`src/rtl/task_1_counter.sv`:
```
// Loadable up-counter: asynchronous clear, synchronous load with priority over
// count enable, and modulo-2**WIDTH increment. The count is driven straight from the state register.
module task_1_counter #(
    parameter int WIDTH = 4
) (
    input  logic             clk,
    input  logic             rst,
    input  logic             load,
    input  logic             enab,
    input  logic [WIDTH-1:0] cnt_in,
    output logic [WIDTH-1:0] cnt_out
);

    logic [WIDTH-1:0] cnt_r;
    logic [WIDTH-1:0] cnt_nxt_s;

    // Next-count selection: load wins over enable, otherwise hold.
    always_comb begin
        cnt_nxt_s = cnt_r;
        if (load) begin
            cnt_nxt_s = cnt_in;
        end else if (enab) begin
            cnt_nxt_s = cnt_r + WIDTH'(1);
        end else begin
            cnt_nxt_s = cnt_r;
        end
    end

    // Count register with asynchronous clear.
    always_ff @(posedge clk or posedge rst) begin
        if (rst) begin
            cnt_r <= '0;
        end else begin
            cnt_r <= cnt_nxt_s;
        end
    end

    assign cnt_out = cnt_r;

endmodule

```
`config.mk`:
```
export PLATFORM = ihp-sg13g2
export DESIGN_NAME = task_1_counter
export DESIGN_NICKNAME = d
export VERILOG_FILES = /design/src/rtl/task_1_counter.sv
export SDC_FILE = /design/constraint.sdc
export NUM_CORES = 1
export LEC_CHECK = 0
export BUFFER_PORTS_ARGS = -buffer_cell sg13g2_buf_2
export CORE_AREA = 20 20 83 86
export CTS_CLUSTER_DIAMETER = 60
export CTS_CLUSTER_SIZE = 5
export DETAILED_ROUTE_END_ITERATION = 8
export DIE_AREA = 0 0 103 106
export PLACE_DENSITY = 0.3
export SYNTH_ARGS = -nofsm -noshare
export SYNTH_HDL_FRONTEND = slang
export SYNTH_SLANG_ARGS = --single-unit
export TNS_END_PERCENT = 50
```
`constraint.sdc`:
```
create_clock -name clk -period 0.86 [get_ports clk]
set_clock_uncertainty 0.2 [all_clocks]
set_input_delay 0.086 -clock clk [delete_from_list [all_inputs] [get_ports clk]]
set_output_delay 0.086 -clock clk [all_outputs]
set_load 0.005 [all_outputs]
```
# Word-level counts from Yosys, hierarchy flattened
# Cells that the tools add are included.
# W data, S select, Z words.
[op_classes]
add_sub_neg = 1
mux = 2
reduce_logical = 1
[ops]
columns = ["operator", "count"]
rows = [
  ["$mux W4", 2],
  ["$add A4 B1 Y4 const B", 1],
  ["$reduce_bool A2 Y1", 1],
]
[word_totals]
reg_bits = 4
input_bits = 8
output_inout_bits = 4
elab_cells = 5

# Logic depth before layout (Yosys ltp)
# Gate-level depths: netlist of the first run.
[logic_depth]
depth_word = 3
ltp_mapped = 3
mapped_depth_nobuf = 3

# Worst setup path after synthesis of the first run
# Ideal clock, no wire load.
[synth_path]
kind = "register -> register"
startpoint = "register cnt_r[0], in the netlist cnt_out[0]"
endpoint = "register cnt_r[3], in the netlist cnt_out[3]"
setup_time_ns = 0.128
arrival_time_ns = 0.532
required_time_ns = 0.532
slack_ns = 0.001
stages_incl_launch_ff = 4
n_path_buf = 0
period_less_slack_ns = 0.859
cell_sequence = "dfrbpq_1 -> nand4_1 -> xor2_1 -> o21ai_1"
[synth_via]
elab_chain_len = 3
[synth_lines]
columns = ["element", "line_no", "rtl"]
rows = [
  ["start, declared", "14", "logic [WIDTH-1:0] cnt_r;"],
  ["start signal, assigned", "34", "cnt_r <= cnt_nxt_s;"],
  ["$add A4 B1 Y4", "23", "cnt_nxt_s = cnt_r + WIDTH'(1);"],
  ["$mux W4", "22", "end else if (enab) begin"],
  ["$mux W4", "20", "if (load) begin"],
]
# Every way passes these cells. The select of a mux whose other input is x is not followed.
# A chain may end at the register's enable or synchronous reset.

# Final worst setup path of the first run
[layout_path]
startpoint = "register cnt_r[1], in the netlist cnt_out[1]"
endpoint = "register cnt_r[3], in the netlist cnt_out[3]"
# The elaborated chain is that of the path after synthesis.

==> flow_metrics.tcl, run 1 <==
set metrics [dict create \
    fmax_ghz 1.156 \
    drv_slew 0 \
    portBuffers 11 \
    synth_area_leaders "dfrbpq_1 56%, xor2_1 12%, nand2_1 10%" \
    antenna_found_initial 0 \
    status "finished, violations left" \
    vias_per_cell 4.409 \
    ys_warn_count 1 \
    num_io_pins 12 \
    cts_tree "built" \
    syn_inst 20 \
    drive_above_1_share_pct 40.91 \
    fanout_violations 0 \
    synth.most_common_cell "nand2_1" \
    metal4WireLength_microns 0 \
    hold_class "in -> reg" \
    power_w 0.0004972 \
    fill_cells 290 \
    die_area_sq_um 10920 \
    synth_top_cell_area_share_pct 55.67 \
    htreeDepth 1 \
    powerDensity_nw_per_um2 813.1 \
    seq_area_frac_synth_pct 55.67 \
    clock_latency_ns 0.13 \
    area_growth_pct 73.71 \
    drtPass1Iterations 3 \
    synth_area_leader_cell "dfrbpq_1" \
    wl_metal2_microns 574 \
    tns_ns -0.005323 \
    synth_flop_cell "dfrbpq_1" \
    grt_pass1_wl_microns 1245 \
    syn_avg_cell_area_sq_um 17.60 \
    synthDistinctLibCells 8 \
    setup_ws_ns -0.005323 \
    leakage_nw 198.6 \
    grt.overflow.total 0 \
    taps 0 \
    ant_nets 0 \
    irDropWorstVdd_mv 0.9920 \
    cts_buffer_depth 2 \
    routabilityCongestion 0.4609 \
    cp.required_ns 0.67 \
    dieWidth_microns 103 \
    die_height_microns 106 \
    cts_setup_buffers 0 \
    grt_usage_pct 1.233 \
    rows 16 \
    worstPathMaxFanout 3 \
    cap_violations 0 \
    syn_area_sq_um 352.0 \
    rsz0062_at_grt "true" \
    vias 194 \
    grt_pass1_vias 216 \
    grt_max_degree 9 \
    cts_buffers 3 \
    path_clk_slew_ns 0.03 \
    antennaDiodeCount 0 \
    min_period_ns 0.8653 \
    largest_reg_flops 4 \
    setup_violations 1 \
    wirelength_microns 874 \
    crit_type "reg -> reg" \
    start_util_pct 9.327 \
    synth_top_cells_by_count "5 x nand2_1, 4 x dfrbpq_1, 4 x o21ai_1" \
    wl_metal3_microns 299 \
    hpwlAfterDp_microns 737.8 \
    nets 54 \
    root_buffer "buf_2" \
    drc 0 \
    drt_iter0_markers 4 \
    cts_sinks 4 \
    ys_ff_latch 4 \
    crit_path_start_kind "register" \
    synth_fp_nets 28 \
    slew_headroom_pct 95.25 \
    arrival_ns 0.68 \
    end_kind "register" \
    violations "setup timing" \
    wl_per_cell_microns 19.86 \
    core_sq_um 3774 \
    tightest_slew_ns 0.1191 \
    fin_crit_sh_pct 100.6 \
    hold_viol 0 \
]
==> cell type report <==
type / instances / area [sq um] / share of cell area [%]
timing repair buffer: 21 / 225.0 / 36.80
sequential: 4 / 199.6 / 32.64
multi-input combinational: 15 / 154.2 / 25.22
clock buffer: 3 / 27.22 / 4.451
inverter: 1 / 5.443 / 0.8902
==> through the flow <==
step	hold slack, ns	instances	worst slack (ns)	util, %	instance area (sq um)
floorplan	-0.03308	20	0.0009105	-	352.0
global placement	0.05033	36	-0.01395	12.93	488.1
detailed placement	0.05320	36	-0.009399	12.93	488.1
CTS	0.006708	44	-0.01531	15.82	596.9
global route	0.02851	44	-0.05567	16.20	611.5
finish	0.002387	44	-0.005323	16.20	611.5
==> where the power goes <==
group,switching [W],internal (W)
Combinational,0.0000375,0.0000590
Sequential,0.00000809,0.000280
Clock,0.0000446,0.0000679
==> final timing paths <==
kind	start	endpoint	slack [ns]	depth (start not counted)
hold reg to reg	cnt_out[3]$_DFFE_PP0P_	cnt_out[3]$_DFFE_PP0P_	0.16	2
max in group asynchronous	rst	cnt_out[0]$_DFFE_PP0P_	0.42	2
setup / recovery	cnt_out[1]$_DFFE_PP0P_	cnt_out[3]$_DFFE_PP0P_	-0.005	3
setup reg to reg	cnt_out[1]$_DFFE_PP0P_	cnt_out[3]$_DFFE_PP0P_	-0.005	3
min in group asynchronous	rst	cnt_out[3]$_DFFE_PP0P_	0.02	2
hold / removal	enab	cnt_out[0]$_DFFE_PP0P_	0.002	3
==> cells in the final DEF (no fill, tap or decap) <==
master / count
dfrbpq_2: 2
buf_2: 14
xor2_1: 3
inv_1: 1
nand3_1: 1
buf_1: 4
nand2_1: 4
o21ai_1: 4
nand4_1: 1
dlygate4sd3_1: 5
dfrbpq_1: 2
xnor2_1: 1
buf_4: 1
nand2_2: 1
==> worst max-delay path, stage by stage, from the launching register on <==
cell and delay, ns:
dfrbpq_2 0.19, nand4_1 0.14, xor2_1 0.13, o21ai_1 0.08
==> per-layer routing <==
layer	GRT usage, %	vias up	share of wire, %
Metal5	0	-	0
Metal4	0	0	0
Metal3	1.580	0	34
Metal2	3.678	75	66
Metal1	-	119	-
==> kinds of logic after synthesis <==
| group | count (synthesis) | synth area share (%) |
|---|---|---|
| xor+xnor | 4 | 16.49 |
| flops | 4 | 55.67 |
| compound gates | 4 | 10.31 |
| simple gates | 7 | 15.98 |
| buf+inv | 1 | 1.546 |
==> repair_timing <==
| item | CTS | global route |
|---|---|---|
| hold endpoints to repair | 4 | 0 |
| gates resized for setup | 0 | 5 |
| pin swaps | 0 | 3 |
| setup endpoints to repair | 2 | 4 |
| hold buffers | 5 | 0 |
Note: power is estimated with default switching activity, not from simulation.
==> run 2: changes to the inputs <==
--- a/config.mk
+++ b/config.mk
@@ -5,6 +5,7 @@
 export SDC_FILE = /design/constraint.sdc
 export NUM_CORES = 1
 export LEC_CHECK = 0
+export ABC_AREA = 1
 export BUFFER_PORTS_ARGS = -buffer_cell sg13g2_buf_2
 export CORE_AREA = 20 20 83 86
 export CTS_CLUSTER_DIAMETER = 60
==> run 2 against run 1 <==
Against the previous run:
- the run ends with hold timing unresolved
- clock power about the same
- sequential power rose by 5%
- total power is 2.2% higher
- wire length is 22% higher
- non-clock buffer count fell by 3
- critical endpoint is now cnt_out[2]$_DFFE_PP0P_
- largest cell class is now sequential cells
- largest power group unchanged
==> flow_metrics.tcl, run 2 <==
set metrics [dict create \
    status "finished, violations left" \
    violations "hold timing" \
    die_area_sq_um 10920 \
    core_sq_um 3774 \
    start_util_pct 10.58 \
    slew_headroom_pct 95.16 \
    grt_pass1_wl_microns 1656 \
    cpMaxStageDelayCell "dlygate4sd3_1" \
    cts_tree "built" \
    fmax_ghz 1.174 \
    wirelength_microns 1067 \
    synth_fp_nets 36 \
    ys_ff_latch 4 \
    drv_slew 0 \
    taps 0 \
    largest_reg_flops 4 \
    min_period_ns 0.8518 \
    root_buffer "buf_2" \
    die_height_microns 106 \
    wl_per_cell_microns 21.78 \
    hpwlAfterDp_microns 868.5 \
    cts_sinks 4 \
    irDropWorstVdd_mv 2.083 \
    cap_violations 0 \
    path_delay_family "buffers and inverters" \
    rows 16 \
    hold_viol 2 \
    drt_iter0_markers 9 \
    area_growth_pct 59.55 \
    numPlacedInstances 40 \
    path_clk_slew_ns 0.03 \
    fin_util_pct 16.88 \
    setup_violations 0 \
    syn_avg_cell_area_sq_um 14.26 \
    crit_path_start_kind "input port" \
    syn_area_sq_um 399.2 \
    grt.overflow.total 0 \
    routabilityCongestion 0.4849 \
    cts_hold_buf 5 \
    hold_class "in -> reg" \
    layout_commonest_cell "buf_2" \
    htreeDepth 1 \
    dieWidth_microns 103 \
    clock_latency_ns 0.13 \
    nets 59 \
    seq_area_frac_synth_pct 49.10 \
    antenna_found_initial 0 \
    antennaDiodeCount 0 \
    powerDensity_nw_per_um2 798.1 \
    synth_flop_cell "dfrbpq_1" \
    fin_crit_sh_pct 99.04 \
    ant_nets 0 \
    drtPass1Iterations 2 \
    leakage_nw 195.6 \
    syn_inst 28 \
    cp.required_ns 0.68 \
    regArea_sq_um 201.4 \
    fanout_violations 0 \
    arrival_ns 0.67 \
    synth.most_common_cell "nand2_1" \
    cpPeakStageDelay_ns 0.36 \
    tightest_slew_ns 0.1213 \
    synth_area_leaders "dfrbpq_1 49%, nand2_1 9.1%, a22oi_1 8.2%" \
    crit_buf_inv 2 \
    synthDistinctLibCells 10 \
    drc 0 \
    drive_above_1_share_pct 42.86 \
    path_cells "dlygate4sd3_1 > buf_2 > a22oi_1 > nand2_1" \
    cts_buffers 3 \
    final_cell_mix "14 x buf_2, 5 x nand2_1, 5 x dlygate4sd3_1" \
    grt_pass1_vias 279 \
    worstPathMaxFanout 1 \
    fill_cells 298 \
    ys_warn_count 1 \
    end_kind "register" \
    rsz0062_at_grt "false" \
    synth_top_cells_by_count "5 x nand2_1, 4 x dfrbpq_1" \
    vias 246 \
    portBuffers 11 \
    synth_area_leader_cell "dfrbpq_1" \
    num_io_pins 12 \
    grt_max_degree 9 \
    instances_no_fill 49 \
    synth_top_cell_area_share_pct 49.10 \
    multi_input_area_sq_um 196.0 \
    cts_buffer_depth 2 \
    reg2reg_slack_ns 0.04 \
    vias_per_cell 5.020 \
    grt_usage_pct 1.551 \
    holdWs_ns -0.01810 \
    tns_ns 0 \
    crit_type "in -> reg" \
]
[run 2: changes by cell type in the layout (fill, tap and decap cells not counted), sizes merged]
cell,previous run,this run
inv,1,3
xor2,3,0
nor2,0,5
nand3,1,3
buf,19,16
o21ai,4,0
nand2b,0,2
a22oi,0,3
a21oi,0,2
xnor2,1,0
[run 2: routing by layer]
| layer | track usage [%] | wire (microns) |
|---|---|---|
| Metal4 | 0 | 0 |
| Metal5 | 0 | 0 |
| Metal3 | 2.930 | 544 |
| Metal2 | 3.310 | 523 |
[run 2: area by class of cell]
class | instances | share of cell area, %
repair buffers | 18 | 30.77
flip-flops and latches | 4 | 31.62
inverters | 3 | 2.564
multi-input cells | 21 | 30.77
clock buffers | 3 | 4.274
[run 2: final timing paths]
check / startpoint / end / cells past startpoint
max in group asynchronous: rst / cnt_out[2]$_DFFE_PP0P_ / 2
min in group asynchronous: rst / cnt_out[1]$_DFFE_PP0P_ / 2
hold reg to reg: cnt_out[3]$_DFFE_PP0P_ / cnt_out[3]$_DFFE_PP0P_ / 2
setup reg to reg: cnt_out[0]$_DFFE_PP0P_ / cnt_out[2]$_DFFE_PP0P_ / 4
setup / recovery: cnt_in[2] / cnt_out[2]$_DFFE_PP0P_ / 4
hold / removal: enab / cnt_out[1]$_DFFE_PP0P_ / 4
[run 2: logic make-up after synthesis]
logic type / synth area share (%)
flip-flops: 49.10
buffers and inverters: 4.092
AO/OA/AOI/OAI: 12.70
AND/OR/NAND/NOR: 34.10
[run 2: through the flow]
stage          setup slack [ns]  total power (W)  area (sq um)
2_1_floorplan           0.08968        0.0003285         399.2
3_3_place_gp            0.02764        0.0003780         506.2
3_5_place_dp            0.03955        0.0003753         506.2
4_1_cts                 0.01171        0.0005040         615.1
5_1_grt                0.001712        0.0005378         636.9
6_report               0.008230        0.0005082         636.9
[run 2: report_power, final]
part           internal (W)  switching (W)
Clock             0.0000679      0.0000440
Combinational     0.0000542      0.0000401
Sequential         0.000284      0.0000182
Total              0.000406       0.000102
[run 2: worst register-to-register path, delay by kind of cell (launching register included)]
kind,cells,stage delay [ns]
flip-flops,1,0.21
AND/OR/NAND/NOR,3,0.19
buffers and inverters,1,0.10
[run 2: repair_timing]
item                                    in CTS  in global routing
endpoints found under the setup margin       0                  3
hold endpoints to repair                     4                  1
gates resized for setup                      0                  5
setup buffers                                0                  1
==> run 3: changes to the inputs <==
--- a/config.mk
+++ b/config.mk
@@ -8,6 +8,7 @@
 export ABC_AREA = 1
 export BUFFER_PORTS_ARGS = -buffer_cell sg13g2_buf_2
 export CORE_AREA = 20 20 83 86
+export CTS_BUF_LIST = sg13g2_buf_4
 export CTS_CLUSTER_DIAMETER = 60
 export CTS_CLUSTER_SIZE = 5
 export DETAILED_ROUTE_END_ITERATION = 8
==> run 3 against run 2 <==
Against the previous run:
- the run still ends with hold timing unresolved
- combinational power down 0.6%
- maximum frequency up 2.6%
- register-to-register slack about the same
- non-clock buffer count stayed put
- highest routed layer unchanged
==> flow_metrics.tcl, run 3 (synthesized netlist as in run 2, its figures left out) <==
set metrics [dict create \
    drive_above_1_share_pct 42.86 \
    setup_violations 0 \
    drtPass1Iterations 3 \
    ant_nets 0 \
    grt_pass1_vias 279 \
    clock_latency_ns 0.15 \
    crit_type "in -> reg" \
    taps 0 \
    rsz0062_at_grt "false" \
    drc 0 \
    slew_headroom_pct 95.32 \
    area_growth_pct 63.64 \
    hpwlAfterDp_microns 868.5 \
    fin_util_pct 17.31 \
    end_kind "register" \
    portBuffers 11 \
    instances_no_fill 49 \
    grt.overflow.total 0 \
    cp.required_ns 0.69 \
    power_w 0.0005694 \
    die_area_sq_um 10920 \
    violations "hold timing" \
    antenna_found_initial 0 \
    htreeDepth 1 \
    grt_usage_pct 1.551 \
    routabilityCongestion 0.4849 \
    dieWidth_microns 103 \
    fanout_violations 0 \
    vias 250 \
    wl_per_cell_microns 21.73 \
    die_height_microns 106 \
    worstPathMaxFanout 1 \
    path_clk_slew_ns 0.03 \
    grt_max_degree 9 \
    antennaDiodeCount 0 \
    cpMaxStageDelayCell "dlygate4sd3_1" \
    fmax_ghz 1.205 \
    min_period_ns 0.8299 \
    root_buffer "buf_4" \
    multi_input_area_sq_um 196.0 \
    status "finished, violations left" \
    holdWs_ns -0.03588 \
    vias_per_cell 5.102 \
    regArea_sq_um 201.4 \
    cpPeakStageDelay_ns 0.36 \
    powerDensity_nw_per_um2 871.8 \
    cts_tree "built" \
    fin_crit_sh_pct 96.50 \
    start_util_pct 10.58 \
    largest_reg_flops 4 \
    drt_iter0_markers 9 \
    drv_slew 0 \
    path_cells "dlygate4sd3_1 > buf_2 > a22oi_1 > nand2_1" \
    irDropWorstVdd_mv 2.106 \
    cts_sinks 4 \
    numPlacedInstances 40 \
    fill_cells 296 \
    final_cell_mix "11 x buf_2, 5 x nand2_1, 5 x dlygate4sd3_1" \
    rows 16 \
    leakage_nw 195.3 \
    hold_class "in -> reg" \
    cts_buffer_depth 2 \
    crit_path_start_kind "input port" \
    tns_ns 0 \
    nets 59 \
    hold_viol 3 \
    num_io_pins 12 \
    arrival_ns 0.66 \
    wirelength_microns 1065 \
    core_sq_um 3774 \
    layout_commonest_cell "buf_2" \
    cap_violations 0 \
    cts_buffers 3 \
    grt_pass1_wl_microns 1656 \
    tightest_slew_ns 0.1174 \
    cts_hold_buf 5 \
]
==> run 3: repair_timing <==
action / in CTS / in global routing
hold endpoints to repair: 4 / 2
setup buffers: 0 / 1
gates resized for setup: 0 / 5
setup endpoints to repair: 0 / 3
==> run 3: path summary, 6_finish.rpt <==
check / from / to / slack [ns] / cells after the start
setup / recovery: cnt_in[2] / cnt_out[2]$_DFFE_PP0P_ / 0.03 / 4
hold / removal: enab / cnt_out[1]$_DFFE_PP0P_ / -0.04 / 4
setup reg to reg: cnt_out[2]$_DFFE_PP0P_ / cnt_out[2]$_DFFE_PP0P_ / 0.05 / 4
hold reg to reg: cnt_out[3]$_DFFE_PP0P_ / cnt_out[3]$_DFFE_PP0P_ / 0.16 / 2
max in group asynchronous: rst / cnt_out[2]$_DFFE_PP0P_ / 0.42 / 2
min in group asynchronous: rst / cnt_out[1]$_DFFE_PP0P_ / 0.02 / 2
==> run 3: per-stage QoR <==
stage	setup WS (ns)	hold slack (ns)	instance area [sq um]
after floorplan	0.08968	-0.009846	399.2
after global routing	0.01471	-0.01268	653.2
after detailed placement	0.03955	0.06947	506.2
after global placement	0.02764	0.07268	506.2
final	0.03012	-0.03588	653.2
after CTS	0.02155	-0.03924	631.4
==> run 3: worst max-delay path: cells and delay by family <==
kind            cells  cell delay [ns]
compound gates      1             0.08
buf+inv             2             0.43
simple gates        1             0.07
==> run 3: layout make-up <==
class | instances | share of cell area (%)
clock buffer | 3 | 6.667
inverter | 3 | 2.500
multi-input combinational | 21 | 30.00
sequential | 4 | 30.83
timing repair buffer | 18 | 30.00
==> run 3: per-layer routing <==
metal	wire length (microns)	GRT usage, %
Metal2	527	3.310
Metal3	538	2.930
Metal4	0	0
Metal5	0	0
==> run 3: power breakdown <==
group	switching (W)	internal [W]	total, W
clock network	0.0000476	0.000126	0.000174
logic	0.0000395	0.0000542	0.0000937
registers	0.0000177	0.000284	0.000301
